This design was run with modified .lib files in place of the original ASAP7 PDK's. Gate delays, capacitances and power were changed (see the excerpt below), so these are not the results of the original ASAP7. The PDK's .lef, .gds and wire RC files are unchanged.

<file path="config.mk">
export PLATFORM = asap7
export DESIGN_NAME = bcd_digit_counter
export DESIGN_NICKNAME = d
export VERILOG_FILES = /design/src/rtl/bcd_digit_counter.sv
export SDC_FILE = /design/constraint.sdc
export NUM_CORES = 1
export LEC_CHECK = 0
export BC_NLDM_LIB_FILES = /design/modified/asap7sc7p5t_AO_RVT_FF_nldm_211120.lib /design/modified/asap7sc7p5t_INVBUF_RVT_FF_nldm_220122.lib /design/modified/asap7sc7p5t_OA_RVT_FF_nldm_211120.lib /design/modified/asap7sc7p5t_SIMPLE_RVT_FF_nldm_211120.lib /design/modified/asap7sc7p5t_SEQ_RVT_FF_nldm_220123.lib
export BUFFER_PORTS_ARGS = -buffer_cell BUFx2_ASAP7_75t_R
export CAP_MARGIN = 5
export CORE_UTILIZATION = 30
export CORNER = BC
export CTS_CLUSTER_SIZE = 30
export DETAILED_ROUTE_END_ITERATION = 10
export PLACE_DENSITY = 0.61
export REMOVE_ABC_BUFFERS = 1
export SLEW_MARGIN = 20
export SYNTH_ARGS = -nofsm -noshare
export SYNTH_HDL_FRONTEND = slang
export SYNTH_SLANG_ARGS = --single-unit
</file>
<file path="constraint.sdc">
# times in ps, capacitances in fF
create_clock -name clk -period 204 [get_ports clk]
set_input_delay 40.8 -clock clk [delete_from_list [all_inputs] [get_ports clk]]
set_output_delay 40.8 -clock clk [all_outputs]
set_load 2 [all_outputs]
</file>
<file path="src/rtl/bcd_digit_counter.sv">
// Multi-digit synchronous BCD up-counter with prescaler, feeding the 7-segment decoders.
// Define BCD_COUNTER_SATURATE_EN to hold at all-9s instead of rolling over.
module bcd_digit_counter #(
    parameter int DIGITS   = 4,
    parameter int PRESCALE = 50000
) (
    input  logic                  clk,
    input  logic                  reset,
    input  logic                  en,
    input  logic                  load,
    input  logic [4*DIGITS-1:0]   load_value,
    output logic [4*DIGITS-1:0]   count,
    output logic                  step,
    output logic                  wrap
);

    localparam int PSC_W = (PRESCALE > 1) ? $clog2(PRESCALE) : 1;
    localparam logic [PSC_W-1:0] PSC_LAST = PSC_W'(PRESCALE - 1);

    logic [PSC_W-1:0] psc;
    logic             tick;
    logic             all_nines;

    // Digits above 9 are not valid BCD; load them as 0.
    function automatic logic [4*DIGITS-1:0] bcd_sanitize(input logic [4*DIGITS-1:0] v);
        logic [4*DIGITS-1:0] r;
        r = v;
        for (int i = 0; i < DIGITS; i++) begin
            if (v[4*i +: 4] > 4'd9)
                r[4*i +: 4] = 4'd0;
        end
        return r;
    endfunction

    function automatic logic bcd_is_max(input logic [4*DIGITS-1:0] v);
        logic m;
        m = 1'b1;
        for (int i = 0; i < DIGITS; i++) begin
            if (v[4*i +: 4] != 4'd9)
                m = 1'b0;
        end
        return m;
    endfunction

    // Ripple a decimal carry from digit 0 upward.
    function automatic logic [4*DIGITS-1:0] bcd_incr(input logic [4*DIGITS-1:0] v);
        logic [4*DIGITS-1:0] r;
        logic                carry;
        r     = v;
        carry = 1'b1;
        for (int i = 0; i < DIGITS; i++) begin
            if (carry) begin
                if (v[4*i +: 4] == 4'd9) begin
                    r[4*i +: 4] = 4'd0;
                end else begin
                    r[4*i +: 4] = v[4*i +: 4] + 4'd1;
                    carry       = 1'b0;
                end
            end
        end
        return r;
    endfunction

    assign tick      = en && (psc == PSC_LAST);
    assign all_nines = bcd_is_max(count);

    always_ff @(posedge clk) begin
        if (reset) begin
            count <= '0;
            psc   <= '0;
            step  <= 1'b0;
            wrap  <= 1'b0;
        end else if (load) begin
            count <= bcd_sanitize(load_value);
            psc   <= '0;
            step  <= 1'b0;
            wrap  <= 1'b0;
        end else begin
            step <= tick;
            wrap <= 1'b0;
            if (en)
                psc <= tick ? '0 : psc + 1'b1;
            if (tick) begin
`ifdef BCD_COUNTER_SATURATE_EN
                if (!all_nines)
                    count <= bcd_incr(count);
`else
                count <= bcd_incr(count);
                wrap  <= all_nines;
`endif
            end
        end
    end

endmodule

</file>
<file path="asap7_excerpts/config.mk">
# Excerpt of asap7/config.mk
# The design's config.mk overrides what is set with ?=.
export DONT_USE_CELLS          = *x1p*_ASAP7* *xp*_ASAP7*
export DONT_USE_CELLS          += SDF* ICG*
export IO_PLACER_H             ?= M4
export IO_PLACER_V             ?= M5
export MIN_ROUTING_LAYER       ?= M2
export MIN_CLK_ROUTING_LAYER   ?= M4
export MAX_ROUTING_LAYER       ?= M7
</file>
<file path="asap7_excerpts/tech.lef">
# Excerpt of asap7/lef/asap7_tech_1x_201209.lef
LAYER M1
  TYPE ROUTING ;
  DIRECTION VERTICAL ;
  PITCH 0.036 ;
  WIDTH 0.018 ;
END M1
LAYER M2
  TYPE ROUTING ;
  DIRECTION HORIZONTAL ;
  WIDTH 0.018 ;
  PITCH 0.045 0.036 ;
END M2
LAYER M3
  TYPE ROUTING ;
  DIRECTION VERTICAL ;
  PITCH 0.036 ;
  WIDTH 0.018 ;
END M3
LAYER M4
  TYPE ROUTING ;
  DIRECTION HORIZONTAL ;
  PITCH 0.048 ;
  WIDTH 0.024 ;
END M4
LAYER M5
  TYPE ROUTING ;
  DIRECTION VERTICAL ;
  PITCH 0.048 ;
  WIDTH 0.024 ;
END M5
LAYER M6
  TYPE ROUTING ;
  DIRECTION HORIZONTAL ;
  PITCH 0.064 ;
  WIDTH 0.032 ;
END M6
LAYER M7
  TYPE ROUTING ;
  DIRECTION VERTICAL ;
  PITCH 0.064 ;
  WIDTH 0.032 ;
  TYPE ROUTING ;
  DIRECTION VERTICAL ;
END M7
# Excerpt of asap7/lef/asap7sc7p5t_28_R_1x_220121a.lef
SITE asap7sc7p5t
  CLASS CORE ;
  SIZE 0.054 BY 0.270 ;
END asap7sc7p5t
</file>
<file path="asap7_excerpts/setRC.tcl">
# Excerpt of asap7/setRC.tcl
# kohm/um and fF/um, for estimates until the routed wires are extracted.
set_layer_rc -layer M2 -resistance 4.62311E-02 -capacitance 1.84542E-01
set_layer_rc -layer M3 -resistance 3.63251E-02 -capacitance 1.53955E-01
set_layer_rc -layer M4 -resistance 2.03083E-02 -capacitance 1.89434E-01
set_layer_rc -layer M5 -resistance 1.93005E-02 -capacitance 1.71593E-01
set_layer_rc -layer M6 -resistance 1.18619E-02 -capacitance 1.76146E-01
set_layer_rc -layer M7 -resistance 1.25311E-02 -capacitance 1.47030E-01
set_wire_rc -signal -resistance 3.23151E-02 -capacitance 1.73323E-01
set_wire_rc -clock -resistance 5.13971E-02 -capacitance 1.44549E-01
</file>
<file path="asap7_excerpts/modified/cells.lib">
/* Modified .lib (not the original ASAP7 values) */
/* Excerpt of the modified library that the flow read. Cells: for some kinds of gate, the type with
   the most instances after synthesis of run 1. It also covers part of the worst setup path after
   synthesis of run 1. Delay tables are given for some arcs of that path, cut to the rows and
   columns near its slews and loads. Where several tables fit an arc's edges, the slowest sets its
   delay; tables that set no delay on this path are left out. The other tables are samples, cut to
   their first index points. Units and nominal conditions, the same in each file, are given once.
   Everything else is left out. */
/* /design/modified/asap7sc7p5t_AO_RVT_FF_nldm_211120.lib (modified) */
library (asap7sc7p5t_AO_RVT_FF_nldm_211120) {
  delay_model : table_lookup;
  capacitive_load_unit (1,ff);
  leakage_power_unit : "1pW";
  time_unit : "1ps";
  voltage_unit : "1V";
  nom_voltage : 0.77;
  lu_table_template (delay_template_7x7_x1) {
    variable_1 : input_net_transition;
    variable_2 : total_output_net_capacitance;
  }
  cell (AO21x1_ASAP7_75t_R) {
    area : 0.08748;
    leakage_power () {
      value : 66.4322;
    }
    pin (Y) {
      direction : output;
      function : "(A1 * A2) + (B)";
    }
    pin (A1) {
      direction : input;
      capacitance : 0.582808;
      rise_capacitance : 0.582808;
      fall_capacitance : 0.574901;
    }
    pin (A2) {
      direction : input;
      capacitance : 0.596123;
      rise_capacitance : 0.596123;
      fall_capacitance : 0.595961;
    }
    pin (B) {
      direction : input;
      capacitance : 0.596395;
      rise_capacitance : 0.589209;
      fall_capacitance : 0.596395;
    }
  }
  cell (AO221x1_ASAP7_75t_R) {
    area : 0.1458;
    pin (Y) {
      direction : output;
      function : "(A1 * A2) + (B1 * B2) + (C)";
      timing () {
        related_pin : "C";
        timing_sense : positive_unate;
        timing_type : combinational;
        when : "(A1 * !A2 * B1 * !B2)";
        cell_fall (delay_template_7x7_x1) {
          index_1 ("10, 20");
          index_2 ("0.72, 1.44");
          values ( \
            "21.44, 23.9378", \
            "23.6351, 26.1258" \
          );
        }
      }
    }
    pin (A1) {
      direction : input;
      capacitance : 0.492934;
      rise_capacitance : 0.485867;
      fall_capacitance : 0.492934;
    }
    pin (A2) {
      direction : input;
      capacitance : 0.460799;
      rise_capacitance : 0.458126;
      fall_capacitance : 0.460799;
    }
    pin (B1) {
      direction : input;
      capacitance : 0.536209;
      rise_capacitance : 0.536196;
      fall_capacitance : 0.536209;
    }
    pin (B2) {
      direction : input;
      capacitance : 0.505331;
      rise_capacitance : 0.505331;
      fall_capacitance : 0.50056;
    }
    pin (C) {
      direction : input;
      capacitance : 0.502347;
      rise_capacitance : 0.495087;
      fall_capacitance : 0.502347;
    }
  }
}
/* /design/modified/asap7sc7p5t_INVBUF_RVT_FF_nldm_220122.lib (modified) */
library (asap7sc7p5t_INVBUF_RVT_FF_nldm_211120) {
  lu_table_template (delay_template_7x7_x1) {
    variable_1 : input_net_transition;
    variable_2 : total_output_net_capacitance;
  }
  cell (BUFx8_ASAP7_75t_R) {
    area : 0.17496;
    leakage_power () {
      value : 231.361;
    }
    pin (Y) {
      direction : output;
      function : "A";
      timing () {
        related_pin : "A";
        timing_sense : positive_unate;
        timing_type : combinational;
        cell_rise (delay_template_7x7_x1) {
          index_1 ("5, 10");
          index_2 ("5.76, 11.52");
          values ( \
            "17.4701, 20.1997", \
            "19.0636, 21.7954" \
          );
        }
      }
    }
    pin (A) {
      direction : input;
      capacitance : 0.816237;
      rise_capacitance : 0.816237;
      fall_capacitance : 0.815661;
    }
  }
  cell (INVx1_ASAP7_75t_R) {
    area : 0.04374;
    leakage_power () {
      value : 24.4622;
    }
    pin (Y) {
      direction : output;
      function : "!A";
      timing () {
        related_pin : "A";
        timing_sense : negative_unate;
        timing_type : combinational;
        cell_rise (delay_template_7x7_x1) {
          index_1 ("5, 10");
          index_2 ("0.72, 1.44, 2.88");
          values ( \
            "6.12619, 8.45559, 13.0169", \
            "7.86955, 10.4392, 14.98" \
          );
        }
      }
    }
    pin (A) {
      direction : input;
      capacitance : 0.615344;
      rise_capacitance : 0.61531;
      fall_capacitance : 0.615344;
    }
  }
}
/* /design/modified/asap7sc7p5t_OA_RVT_FF_nldm_211120.lib (modified) */
library (asap7sc7p5t_OA_RVT_FF_nldm_211120) {
  lu_table_template (delay_template_7x7_x1) {
    variable_1 : input_net_transition;
    variable_2 : total_output_net_capacitance;
  }
  cell (OA211x2_ASAP7_75t_R) {
    area : 0.11664;
    leakage_power () {
      value : 102.179;
    }
    pin (Y) {
      direction : output;
      function : "(A1 * B * C) + (A2 * B * C)";
      timing () {
        related_pin : "B";
        timing_sense : positive_unate;
        timing_type : combinational;
        when : "(A1 * A2 * C)";
        cell_fall (delay_template_7x7_x1) {
          index_1 ("5, 10");
          index_2 ("1.44, 2.88");
          values ( \
            "32.475, 36.1312", \
            "34.4862, 38.1382" \
          );
        }
      }
    }
    pin (A1) {
      direction : input;
      capacitance : 0.524931;
      rise_capacitance : 0.52054;
      fall_capacitance : 0.524931;
    }
    pin (A2) {
      direction : input;
      capacitance : 0.553306;
      rise_capacitance : 0.552965;
      fall_capacitance : 0.553306;
    }
    pin (B) {
      direction : input;
      capacitance : 0.423906;
      rise_capacitance : 0.423906;
      fall_capacitance : 0.417382;
    }
    pin (C) {
      direction : input;
      capacitance : 0.433843;
      rise_capacitance : 0.433843;
      fall_capacitance : 0.425968;
    }
  }
  cell (OA31x2_ASAP7_75t_R) {
    area : 0.2187;
    pin (Y) {
      direction : output;
      function : "(A1 * B1) + (A2 * B1) + (A3 * B1)";
      timing () {
        related_pin : "A2";
        timing_sense : positive_unate;
        timing_type : combinational;
        cell_fall (delay_template_7x7_x1) {
          index_1 ("20, 40, 80");
          index_2 ("1.44, 2.88, 5.76");
          values ( \
            "25.6146, 28.8322, 34.1319", \
            "29.6297, 32.9688, 38.462", \
            "35.4763, 39.0209, 44.5814" \
          );
        }
      }
    }
    pin (A1) {
      direction : input;
      capacitance : 0.947553;
      rise_capacitance : 0.929969;
      fall_capacitance : 0.947553;
    }
    pin (A2) {
      direction : input;
      capacitance : 0.951731;
      rise_capacitance : 0.936296;
      fall_capacitance : 0.951731;
    }
    pin (A3) {
      direction : input;
      capacitance : 1.12393;
      rise_capacitance : 1.12393;
      fall_capacitance : 1.12239;
    }
    pin (B1) {
      direction : input;
      capacitance : 0.539479;
      rise_capacitance : 0.539479;
      fall_capacitance : 0.532181;
    }
  }
}
/* /design/modified/asap7sc7p5t_SIMPLE_RVT_FF_nldm_211120.lib (modified) */
library (asap7sc7p5t_SIMPLE_RVT_FF_nldm_250407) {
  lu_table_template (delay_template_7x7) {
    variable_1 : input_net_transition;
    variable_2 : total_output_net_capacitance;
  }
  power_lut_template (power_template_7x7) {
    variable_1 : input_transition_time;
    variable_2 : total_output_net_capacitance;
  }
  cell (AND3x1_ASAP7_75t_R) {
    area : 0.08748;
    cell_leakage_power : 67.0616;
    leakage_power () {
      value : 67.0616;
    }
    pin (Y) {
      direction : output;
      function : "(A * B * C)";
      timing () {
        related_pin : "A";
        timing_sense : positive_unate;
        timing_type : combinational;
        cell_rise (delay_template_7x7) {
          index_1 ("5, 10, 20");
          index_2 ("0.72, 1.44");
          values ( \
            "16.6758, 19.386", \
            "18.0052, 20.7004", \
            "20.6405, 23.3498" \
          );
        }
      }
      internal_power () {
        related_pin : "C";
        rise_power (power_template_7x7) {
          index_1 ("5, 10");
          index_2 ("0.72, 1.44, 2.88");
          values ( \
            "0.535945, 0.550499, 0.568062", \
            "0.520142, 0.534539, 0.552157" \
          );
        }
      }
    }
    pin (A) {
      direction : input;
      capacitance : 0.679455;
      rise_capacitance : 0.678519;
      fall_capacitance : 0.679455;
    }
    pin (B) {
      direction : input;
      capacitance : 0.636945;
      rise_capacitance : 0.636945;
      fall_capacitance : 0.625327;
    }
    pin (C) {
      direction : input;
      capacitance : 0.671234;
      rise_capacitance : 0.671234;
      fall_capacitance : 0.658817;
    }
  }
  cell (NAND2x1_ASAP7_75t_R) {
    area : 0.08748;
    cell_leakage_power : 51.116;
    leakage_power () {
      value : 51.116;
    }
    pin (Y) {
      direction : output;
      function : "(!A) + (!B)";
      timing () {
        related_pin : "A";
        timing_sense : negative_unate;
        timing_type : combinational;
        cell_rise (delay_template_7x7) {
          index_1 ("5, 10, 20");
          index_2 ("0.72, 1.44, 2.88");
          values ( \
            "5.9713, 7.51304, 10.51", \
            "7.23336, 8.78431, 11.8016", \
            "9.46661, 11.312, 14.4483" \
          );
        }
      }
      internal_power () {
        related_pin : "B";
        rise_power (power_template_7x7) {
          index_1 ("5, 10, 20");
          index_2 ("0.72, 1.44, 2.88");
          values ( \
            "0.297841, 0.325636, 0.351069", \
            "0.271648, 0.295764, 0.323814", \
            "0.262389, 0.276815, 0.29617" \
          );
        }
      }
    }
    pin (A) {
      direction : input;
      capacitance : 0.938713;
      rise_capacitance : 0.938713;
      fall_capacitance : 0.90942;
    }
    pin (B) {
      direction : input;
      capacitance : 0.940078;
      rise_capacitance : 0.938678;
      fall_capacitance : 0.940078;
    }
  }
  cell (NOR2x1_ASAP7_75t_R) {
    area : 0.08748;
    cell_leakage_power : 49.5427;
    leakage_power () {
      value : 49.5427;
    }
    pin (Y) {
      direction : output;
      function : "(!A * !B)";
      timing () {
        related_pin : "A";
        timing_sense : negative_unate;
        timing_type : combinational;
        cell_rise (delay_template_7x7) {
          index_1 ("5, 10, 20");
          index_2 ("0.72, 1.44, 2.88");
          values ( \
            "5.83477, 7.45926, 10.6366", \
            "6.88282, 8.55916, 11.7524", \
            "8.23304, 10.2317, 13.7799" \
          );
        }
      }
    }
    pin (A) {
      direction : input;
      capacitance : 1.00228;
      rise_capacitance : 0.96853;
      fall_capacitance : 1.00228;
    }
    pin (B) {
      direction : input;
      capacitance : 1.01585;
      rise_capacitance : 1.01585;
      fall_capacitance : 1.01405;
    }
  }
  cell (OR2x2_ASAP7_75t_R) {
    area : 0.08748;
    pin (Y) {
      direction : output;
      function : "(A) + (B)";
      timing () {
        related_pin : "A";
        timing_sense : positive_unate;
        timing_type : combinational;
        cell_fall (delay_template_7x7) {
          index_1 ("20, 40");
          index_2 ("1.44, 2.88, 5.76");
          values ( \
            "18.0369, 20.2474, 23.934", \
            "21.1328, 23.4169, 27.2041" \
          );
        }
      }
    }
    pin (A) {
      direction : input;
      capacitance : 0.585601;
      rise_capacitance : 0.572741;
      fall_capacitance : 0.585601;
    }
    pin (B) {
      direction : input;
      capacitance : 0.583483;
      rise_capacitance : 0.583483;
      fall_capacitance : 0.5829;
    }
  }
  cell (OR3x1_ASAP7_75t_R) {
    area : 0.08748;
    cell_leakage_power : 58.2454;
    leakage_power () {
      value : 58.2454;
    }
    pin (Y) {
      direction : output;
      function : "(A) + (B) + (C)";
    }
    pin (A) {
      direction : input;
      capacitance : 0.666769;
      rise_capacitance : 0.666769;
      fall_capacitance : 0.665516;
    }
    pin (B) {
      direction : input;
      capacitance : 0.625451;
      rise_capacitance : 0.613489;
      fall_capacitance : 0.625451;
    }
    pin (C) {
      direction : input;
      capacitance : 0.659193;
      rise_capacitance : 0.645826;
      fall_capacitance : 0.659193;
    }
  }
  cell (OR4x2_ASAP7_75t_R) {
    area : 0.11664;
    pin (Y) {
      direction : output;
      function : "(A) + (B) + (C) + (D)";
      timing () {
        related_pin : "C";
        timing_sense : positive_unate;
        timing_type : combinational;
        cell_fall (delay_template_7x7) {
          index_1 ("5, 10, 20");
          index_2 ("1.44, 2.88, 5.76");
          values ( \
            "28.0264, 30.9778, 35.6953", \
            "28.8383, 31.7867, 36.5072", \
            "30.3948, 33.342, 38.0625" \
          );
        }
      }
    }
    pin (A) {
      direction : input;
      capacitance : 0.670092;
      rise_capacitance : 0.670092;
      fall_capacitance : 0.668921;
    }
    pin (B) {
      direction : input;
      capacitance : 0.626249;
      rise_capacitance : 0.614318;
      fall_capacitance : 0.626249;
    }
    pin (C) {
      direction : input;
      capacitance : 0.623917;
      rise_capacitance : 0.611477;
      fall_capacitance : 0.623917;
    }
    pin (D) {
      direction : input;
      capacitance : 0.642309;
      rise_capacitance : 0.628333;
      fall_capacitance : 0.642309;
    }
  }
  cell (XOR2x2_ASAP7_75t_R) {
    area : 0.16038;
    cell_leakage_power : 115.136;
    leakage_power () {
      value : 115.136;
    }
    pin (Y) {
      direction : output;
      function : "(A * !B) + (!A * B)";
      timing () {
        related_pin : "A";
        timing_sense : non_unate;
        timing_type : combinational;
        cell_rise (delay_template_7x7) {
          index_1 ("5, 10, 20");
          index_2 ("1.44, 2.88, 5.76");
          values ( \
            "23.4709, 26.0977, 30.5693", \
            "24.9618, 27.5928, 32.0635", \
            "27.5547, 30.1879, 34.6614" \
          );
        }
      }
    }
    pin (A) {
      direction : input;
      capacitance : 0.766786;
      rise_capacitance : 0.707414;
      fall_capacitance : 0.766786;
    }
    pin (B) {
      direction : input;
      capacitance : 0.83294;
      rise_capacitance : 0.83294;
      fall_capacitance : 0.827904;
    }
  }
}
/* /design/modified/asap7sc7p5t_SEQ_RVT_FF_nldm_220123.lib (modified) */
library (asap7sc7p5t_SEQ_RVT_FF_nldm_220123) {
  lu_table_template (delay_template_7x7) {
    variable_1 : input_net_transition;
    variable_2 : total_output_net_capacitance;
  }
  power_lut_template (passive_power_template_7x1) {
    variable_1 : input_transition_time;
  }
  cell (DFFHQNx1_ASAP7_75t_R) {
    area : 0.2916;
    leakage_power () {
      value : 93.4328;
    }
    pin (QN) {
      direction : output;
      function : "IQN";
      timing () {
        related_pin : "CLK";
        timing_sense : non_unate;
        timing_type : rising_edge;
        cell_fall (delay_template_7x7) {
          index_1 ("5, 10");
          index_2 ("0.72, 1.44, 2.88");
          values ( \
            "37.0541, 41.1574, 47.8003", \
            "38.8079, 42.9147, 49.5592" \
          );
        }
      }
    }
    pin (CLK) {
      direction : input;
      capacitance : 0.485469;
      rise_capacitance : 0.481228;
      fall_capacitance : 0.485469;
      internal_power () {
        when : "(!D * !QN)";
        fall_power (passive_power_template_7x1) {
          index_1 ("5, 10, 20");
          values ( \
            "1.41608, 1.40465, 1.39448" \
          );
        }
      }
    }
    pin (D) {
      direction : input;
      capacitance : 0.577855;
      rise_capacitance : 0.577855;
      fall_capacitance : 0.575908;
    }
    ff (IQN,IQNN) {
      clocked_on : "CLK";
      next_state : "!D";
    }
  }
}
</file>
Results with the modified .lib:
# Use of the excerpt's cells after synthesis of run 1
[synth_cell_usage]
columns = ["lib_cell", "count", "total_area_um2"]
rows = [
  ["DFFHQNx1", 34, 9.914],
  ["AND3x1", 25, 2.187],
  ["INVx1", 25, 1.094],
  ["NAND2x1", 20, 1.750],
  ["AO21x1", 18, 1.575],
  ["OA211x2", 14, 1.633],
  ["OR3x1", 10, 0.875],
  ["NOR2x1", 9, 0.787],
  ["XOR2x2", 6, 0.962],
  ["OR2x2", 5, 0.437],
  ["OR4x2", 4, 0.467],
  ["OA31x2", 3, 0.656],
  ["BUFx8", 3, 0.525],
  ["AO221x1", 2, 0.292],
  ["other types (20)", 62, 6.765],
  ["all cells", 240, 29.918],
]

# Worst setup path after synthesis of run 1, arc by arc
# No wires, ideal clock.
[synth_path_start]
path_type = "register -> register"
launch_clock_arrival_ps = 0.0
[synth_path_arcs]
columns = ["lib_cell", "arc", "edges", "input_slew_ps", "fanout", "load_fF", "arc_delay_ps"]
rows = [
  ["DFFHQNx1", "CLK->QN", "rise->fall", 0.0, 3, 2.15, 42.7],
  ["OR2x2", "A->Y", "fall->fall", 24.1, 3, 1.83, 19.3],
  ["OR4x2", "D->Y", "fall->fall", 8.3, 6, 4.39, 34.3],
  ["OR4x2", "C->Y", "fall->fall", 18.0, 7, 5.58, 37.5],
  ["OA31x2", "A2->Y", "fall->fall", 20.7, 4, 2.42, 28.0],
  ["AO221x1", "C->Y", "fall->fall", 15.5, 1, 0.42, 21.6],
  ["OA211x2", "B->Y", "fall->fall", 7.1, 1, 0.58, 31.1],
]
[synth_capture]
arrival_ps = 214.5
t_required_ps = 191.1
slack_ps = -23.4

Results with the modified .lib:
==> results.toml, run 1 <==
[run_status]
status = "complete, but fails checks"
violations = "setup timing"

[detailed_routing]
drtIter0Drc = 42
wire_per_inst_um = 1.590
detail_route.wirelength_um = 633
ant_nets = 0
firstDrtPassIters = 4
vias = 2498
drcViolationCount = 0
vias_per_cell = 6.276

[finish]
diodes = 0
drive_gt1_share_pct = 49.69
final_util_pct = 40.23
nets = 345
area_growth_pct = 29.87

[synthesis]
syn_inst = 240
syn_area_um2 = 29.92
yosysWarnings = 1
synth-seq-cells = 34
ys_seq_area_share_pct = 33.14
synth.distinct_cells = 34
syn-mean-instance-area_um2 = 0.1247

[setup_path]
cpPeakStageDelay_ps = 46
crit_chain = "OR2x2 -> OR4x2 -> OR4x2 -> BUFx6f -> OA21x2 -> NAND2x1 -> OA211x2"
r2r_cells = 7
timing.rr.start = "psc[2]"
r2r_end = "count[1]"
crit_slowest_cell = "DFFHQNx1"
critical_path_class = "register to register"
path_depth = 7
arrival_ps = 243
crit_top_cell = "OR4x2"
start_kind = "register"
rrSetupSlack_ps = -10
worst-path-max-fanout = 4
required_ps = 233
crit_buf_inv = 1
crit_path_end_kind = "register"
critical_path.top_delay_family = "simple AND/OR/NAND/NOR gates"
critPathLaunch = "psc[2]"

[timing]
rsz0062_at_grt = "true"
fmax_mhz = 4680
tightestPinTransition_ps = 47.58
fin_crit_sh_pct = 104.7
finClkSkew_ps = 3.841
setup_ws_ps = -9.674
hold_viol_final = 0
setup_viol = 16
fin_crit_ps = 213.7
slew_viol_final = 0
slew-limit-headroom_pct = 85.13
fin_tns_setup_ps = -83.40

[power_and_ir_drop]
ir_drop_mv = 4.682
power.leakage_nw = 21.19
power.density_nw_per_um2 = 21070
p_total_mw = 0.8187

[global_route]
grt_pass1_vias = 2369
grt_start_max_net_pins = 20
grt-ovfl-total = 0
grt_first_pass_wirelength_mm = 1.059
grt_usage_pct = 5.410

[hold_path]
hold-path-endpoint = "count[12]"
min_path_cells = 3
hp-class = "input pin to register"
hp-start = "reset"

[floorplanning]
row_count = 36
start_util_pct = 30.98
die_y_um = 11.99
coreArea_um2 = 96.58
dieArea_um2 = 143.7
ioPinCount = 38
dieWidth_um = 11.99

[clocking]
cts.clk_slew.worst_paths_ps = 25
htree_levels = 2
numCtsBuffers = 5
cts_buffer_depth = 2
clock_latency_ps = 38
clock-sinks = 34
cts_tree = "done"
root_buffer = "BUFx2"

[run]
cap_viol_max_count = 0

[placement]
dpl.hpwl_um = 497.6
placement.io_buffers = 37
gp_congestion = 0.5245
[synthesized netlist by cell type]
cell | instances | area share [%]
OR3x1 | 10 | 2.9
INVx1 | 25 | 3.7
NOR3x1 | 1 | 0.54
OR4x2 | 4 | 1.6
OR3x4 | 2 | 0.88
AND5x1 | 1 | 0.39
OA31x2 | 3 | 2.2
BUFx2 | 3 | 0.73
AND2x2 | 11 | 3.2
OA22x2 | 1 | 0.49
BUFx8 | 3 | 1.8
OA21x2 | 7 | 2.4
XNOR2x2 | 5 | 2.7
NAND2x1 | 20 | 5.8
OR5x1 | 4 | 1.6
BUFx4 | 1 | 0.34
BUFx6f | 1 | 0.49
AND4x2 | 4 | 1.6
AND3x1 | 25 | 7.3
OAI21x1 | 3 | 1.2
AND4x1 | 4 | 1.4
OR4x1 | 2 | 0.68
AO22x1 | 2 | 0.88
INVx2 | 4 | 0.78
OA211x2 | 14 | 5.5
OR2x4 | 1 | 0.39
DFFHQNx1 | 34 | 33
NOR2x1 | 9 | 2.6
OR2x2 | 5 | 1.5
AO21x1 | 18 | 5.3
NAND3x1 | 1 | 0.54
AO221x1 | 2 | 0.97
XOR2x2 | 6 | 3.2
AO32x1 | 4 | 1.6
[power by group]
part / total, mW / internal [mW] / leakage [nW] / switching [mW]
clock network: 0.163 / 0.0768 / 0.284 / 0.0864
logic: 0.147 / 0.0959 / 17.5 / 0.0515
registers: 0.508 / 0.501 / 3.45 / 0.00661
total: 0.819 / 0.674 / 21.2 / 0.145
[worst max-delay path by stage]
stage | end | slack, ps
2_1_floorplan | count[5] | -24
3_3_place_gp | count[2] | -14
3_5_place_dp | count[2] | -16
4_1_cts | count[1] | -8
5_1_grt | wrap | -16
6_report | count[1] | -10
[cells in the final DEF (no fill, tap or decap), types with 3 or more instances in the layout]
master    instances
AO21x1           17
AO32x1            4
XNOR2x2           5
BUFx2            43
OA211x2          14
OR4x2             4
BUFx6f            4
OR2x2             5
DFFHQNx1         34
OR5x1             4
OR3x1            10
INVx2             5
OA21x2            7
AND4x2            4
AND4x1            4
NAND2x1          20
OA31x2            3
OAI21x1           3
NOR2x1            9
AND3x1           25
XOR2x2            6
INVx1            25
BUFx3            45
AND2x2           11
[worst register-to-register path, delay by kind of cell (launching register included)]
family,cells,stage delay (ps)
compound gates,2,52
buf+inv,1,18
flops,1,46
simple gates,4,89
[logic make-up after synthesis]
logic type | Yosys count | share of synthesized area (%)
simple gates | 104 | 32.85
compound gates | 54 | 20.37
xor+xnor | 11 | 5.897
buf+inv | 37 | 7.749
flops | 34 | 33.14
[area by class of cell]
type	count	area, µm²
Sequential cell	34	9.914
Fill cell	495	57.72
Multi-Input combinational cell	169	17.70
Timing Repair Buffer	86	7.217
Tap cell	72	2.100
Clock inverter	2	0.1604
Clock buffer	6	0.4374
Inverter	29	1.327
[repair_timing]
item,4_1_cts,5_1_grt
pin swaps,10,7
setup buffers,3,3
gates resized for setup,1,2
setup endpoints to repair,17,19
hold buffers,0,0
[flip-flops by register name (all words and copies together), names as in the netlist]
register,flops
wrap,1
psc,16
count,16
step,1
[routing by layer]
| metal | share of wire (%) | vias to the layer above | GRT usage [%] | wire (µm) |
|---|---|---|---|---|
| M7 | 0 | - | 0 | 0 |
| M6 | 0 | 0 | 0 | 0 |
| M5 | 3.0 | 0 | 1.684 | 19 |
| M4 | 8.2 | 23 | 1.792 | 52 |
| M3 | 45 | 126 | 10.16 | 288 |
| M2 | 43 | 1329 | 12.79 | 272 |
| M1 | - | 1020 | - | - |
[per-stage QoR]
stage	setup slack [ps]	instance area, µm²	std cells	hold WS, ps
2_1_floorplan	-24.00	28.93	232	44.76
4_1_cts	-8.280	38.53	395	19.11
3_5_place_dp	-15.54	37.60	384	50.10
3_3_place_gp	-14.06	37.60	384	50.27
5_1_grt	-16.04	38.86	398	18.60
6_report	-9.674	38.86	398	19.72
(Power assumes the default switching activity.)
==> run 2, diff against run 1 <==
--- a/config.mk
+++ b/config.mk
@@ -8,11 +8,13 @@
 export BC_NLDM_LIB_FILES = /design/modified/asap7sc7p5t_AO_RVT_FF_nldm_211120.lib /design/modified/asap7sc7p5t_INVBUF_RVT_FF_nldm_220122.lib /design/modified/asap7sc7p5t_OA_RVT_FF_nldm_211120.lib /design/modified/asap7sc7p5t_SIMPLE_RVT_FF_nldm_211120.lib /design/modified/asap7sc7p5t_SEQ_RVT_FF_nldm_220123.lib
 export BUFFER_PORTS_ARGS = -buffer_cell BUFx2_ASAP7_75t_R
 export CAP_MARGIN = 5
+export CELL_PAD_IN_SITES_DETAIL_PLACEMENT = 0
+export CELL_PAD_IN_SITES_GLOBAL_PLACEMENT = 1
 export CORE_UTILIZATION = 30
 export CORNER = BC
 export CTS_CLUSTER_SIZE = 30
 export DETAILED_ROUTE_END_ITERATION = 10
-export PLACE_DENSITY = 0.61
+export PLACE_DENSITY = 0.72
 export REMOVE_ABC_BUFFERS = 1
 export SLEW_MARGIN = 20
 export SYNTH_ARGS = -nofsm -noshare
Results with the modified .lib:
==> run 2 against run 1 <==
Net effect: the flow still finishes with violations (setup timing); clock power is 7% lower; clock-buffer cell count is 1 lower; worst setup slack better by 2.0 ps; hold slack better by 1.7 ps; maximum frequency is 0.95% higher; sequential cell count stayed put; design area is 2.0% lower; power is 1.8% lower; first-iteration DRC count is 2.4% lower; via count is 2.3% lower; sequential power hardly changed; global-route usage is 0.054 points lower.
==> results.toml, run 2 (same netlist as run 1, synthesis figures left out) <==
[run_status]
status = "complete, but fails checks"
violations = "setup timing"

[clocking]
htree_levels = 2
clock_latency_ps = 37
cts.clk_slew.worst_paths_ps = 25
clock-sinks = 34
root_buffer = "BUFx2"
cts_buffer_depth = 2
holdBufCountCts = 0
cts_tree = "done"
numCtsBuffers = 5

[floorplanning]
coreArea_um2 = 96.58
row_count = 36
ioPinCount = 38
start_util_pct = 30.98
die_y_um = 11.99
dieArea_um2 = 143.7
dieWidth_um = 11.99

[timing]
fmax_mhz = 4725
tightestPinTransition_ps = 45.34
slew_viol_final = 0
fin_crit_ps = 211.7
hold_viol_final = 0
setup_ws_ps = -7.656
slew-limit-headroom_pct = 85.83
finClkSkew_ps = 2.985
setup_viol = 13
fin_crit_sh_pct = 103.8
rsz0062_at_grt = "true"

[setup_path]
cpPeakStageDelay_ps = 46
crit_chain = "OR2x2 -> OR4x2 -> OR4x2 -> BUFx6f -> OA21x2 -> NAND2x1 -> OA211x2"
arrival_ps = 241
r2r_cells = 7
start_kind = "register"
rrSetupSlack_ps = -8
critical_path_class = "register to register"
crit_slowest_cell = "DFFHQNx1"
required_ps = 233
worst-path-max-fanout = 4
crit_path_end_kind = "register"
crit_top_cell = "OR4x2"

[global_route]
grt_first_pass_wirelength_mm = 1.036
grt_start_max_net_pins = 20
grt-ovfl-total = 0
grt_pass1_vias = 2315
grt_usage_pct = 5.356

[placement]
dpl.hpwl_um = 492.6
dpl.cell_count = 380
placement.io_buffers = 37
gp_congestion = 0.5115
placed_cell_area_um2 = 37.25

[finish]
drive_gt1_share_pct = 48.59
nets = 338
area_growth_pct = 27.29
fin_cells = 391
final_util_pct = 39.43
final_cell_mix = "BUFx2 (42), BUFx3 (40), DFFHQNx1 (34)"
stdcell_area_um2 = 38.08
mostFrequentLayoutCell = "BUFx2"
reg.largest.list = "count x16, psc x16"
diodes = 0

[detailed_routing]
vias = 2440
firstDrtPassIters = 3
wire_per_inst_um = 1.601
ant_nets = 0
drtIter0Drc = 41
drcViolationCount = 0
vias_per_cell = 6.240
detail_route.wirelength_um = 626

[power_and_ir_drop]
power.leakage_nw = 20.41
power.density_nw_per_um2 = 21100
ir_drop_mv = 4.817

[run]
cap_viol_max_count = 0

[hold_path]
min_path_cells = 3
hp-class = "input pin to register"
-- run 2: final cells by class --
cell class | instances | area (µm²)
Fill cell | 500 | 58.50
Multi-Input combinational cell | 169 | 17.70
Sequential cell | 34 | 9.914
Timing Repair Buffer | 79 | 6.488
Tap cell | 72 | 2.100
Inverter | 29 | 1.327
Clock buffer | 5 | 0.3645
Clock inverter | 3 | 0.1895
-- run 2: power breakdown --
part / switching [mW] / internal [mW] / leakage [nW] / total, mW
registers: 0.00642 / 0.501 / 3.45 / 0.508
clock network: 0.0858 / 0.0664 / 0.251 / 0.152
logic: 0.0511 / 0.0926 / 16.7 / 0.144
total: 0.143 / 0.660 / 20.4 / 0.804
-- run 2: through the flow --
stage / TNS, ps / hold WS, ps / power, mW / worst slack [ps]
2_1_floorplan: -190.8 / 44.76 / 0.6129 / -24.00
3_3_place_gp: -141.7 / 57.68 / 0.6704 / -15.20
6_report: -49.13 / 21.43 / 0.8036 / -7.656
5_1_grt: -132.5 / 20.24 / 0.8177 / -12.98
3_5_place_dp: -166.2 / 58.11 / 0.6706 / -17.22
4_1_cts: -59.49 / 20.49 / 0.8053 / -8.144
-- run 2: worst paths after layout --
kind / startpoint / end
setup / recovery: psc[1] / count[2]
hold / removal: reset / count[12]
setup reg to reg: psc[1] / count[2]
hold reg to reg: psc[9] / psc[9]
-- run 2: repair_timing --
item / in CTS / in global routing
gates cloned: 0 / 0
resized for setup: 1 / 0
pin swaps: 7 / 5
endpoints found under the setup margin: 17 / 17
setup buffers: 2 / 1
endpoints found under the hold margin: 0 / 0
-- run 2: metal layers --
metal | track usage (%) | wire [µm] | share of wire [%]
M7 | 0 | 0 | 0
M6 | 0 | 0 | 0
M5 | 1.543 | 17 | 2.7
M4 | 1.548 | 39 | 6.2
M3 | 9.929 | 284 | 45
M2 | 13.12 | 286 | 46
-- run 2: critical path, delay by kind of cell (launching register included) --
kind	cells	cell delay [ps]
simple gates	4	87
compound gates	2	52
flops	1	46
buf+inv	1	17
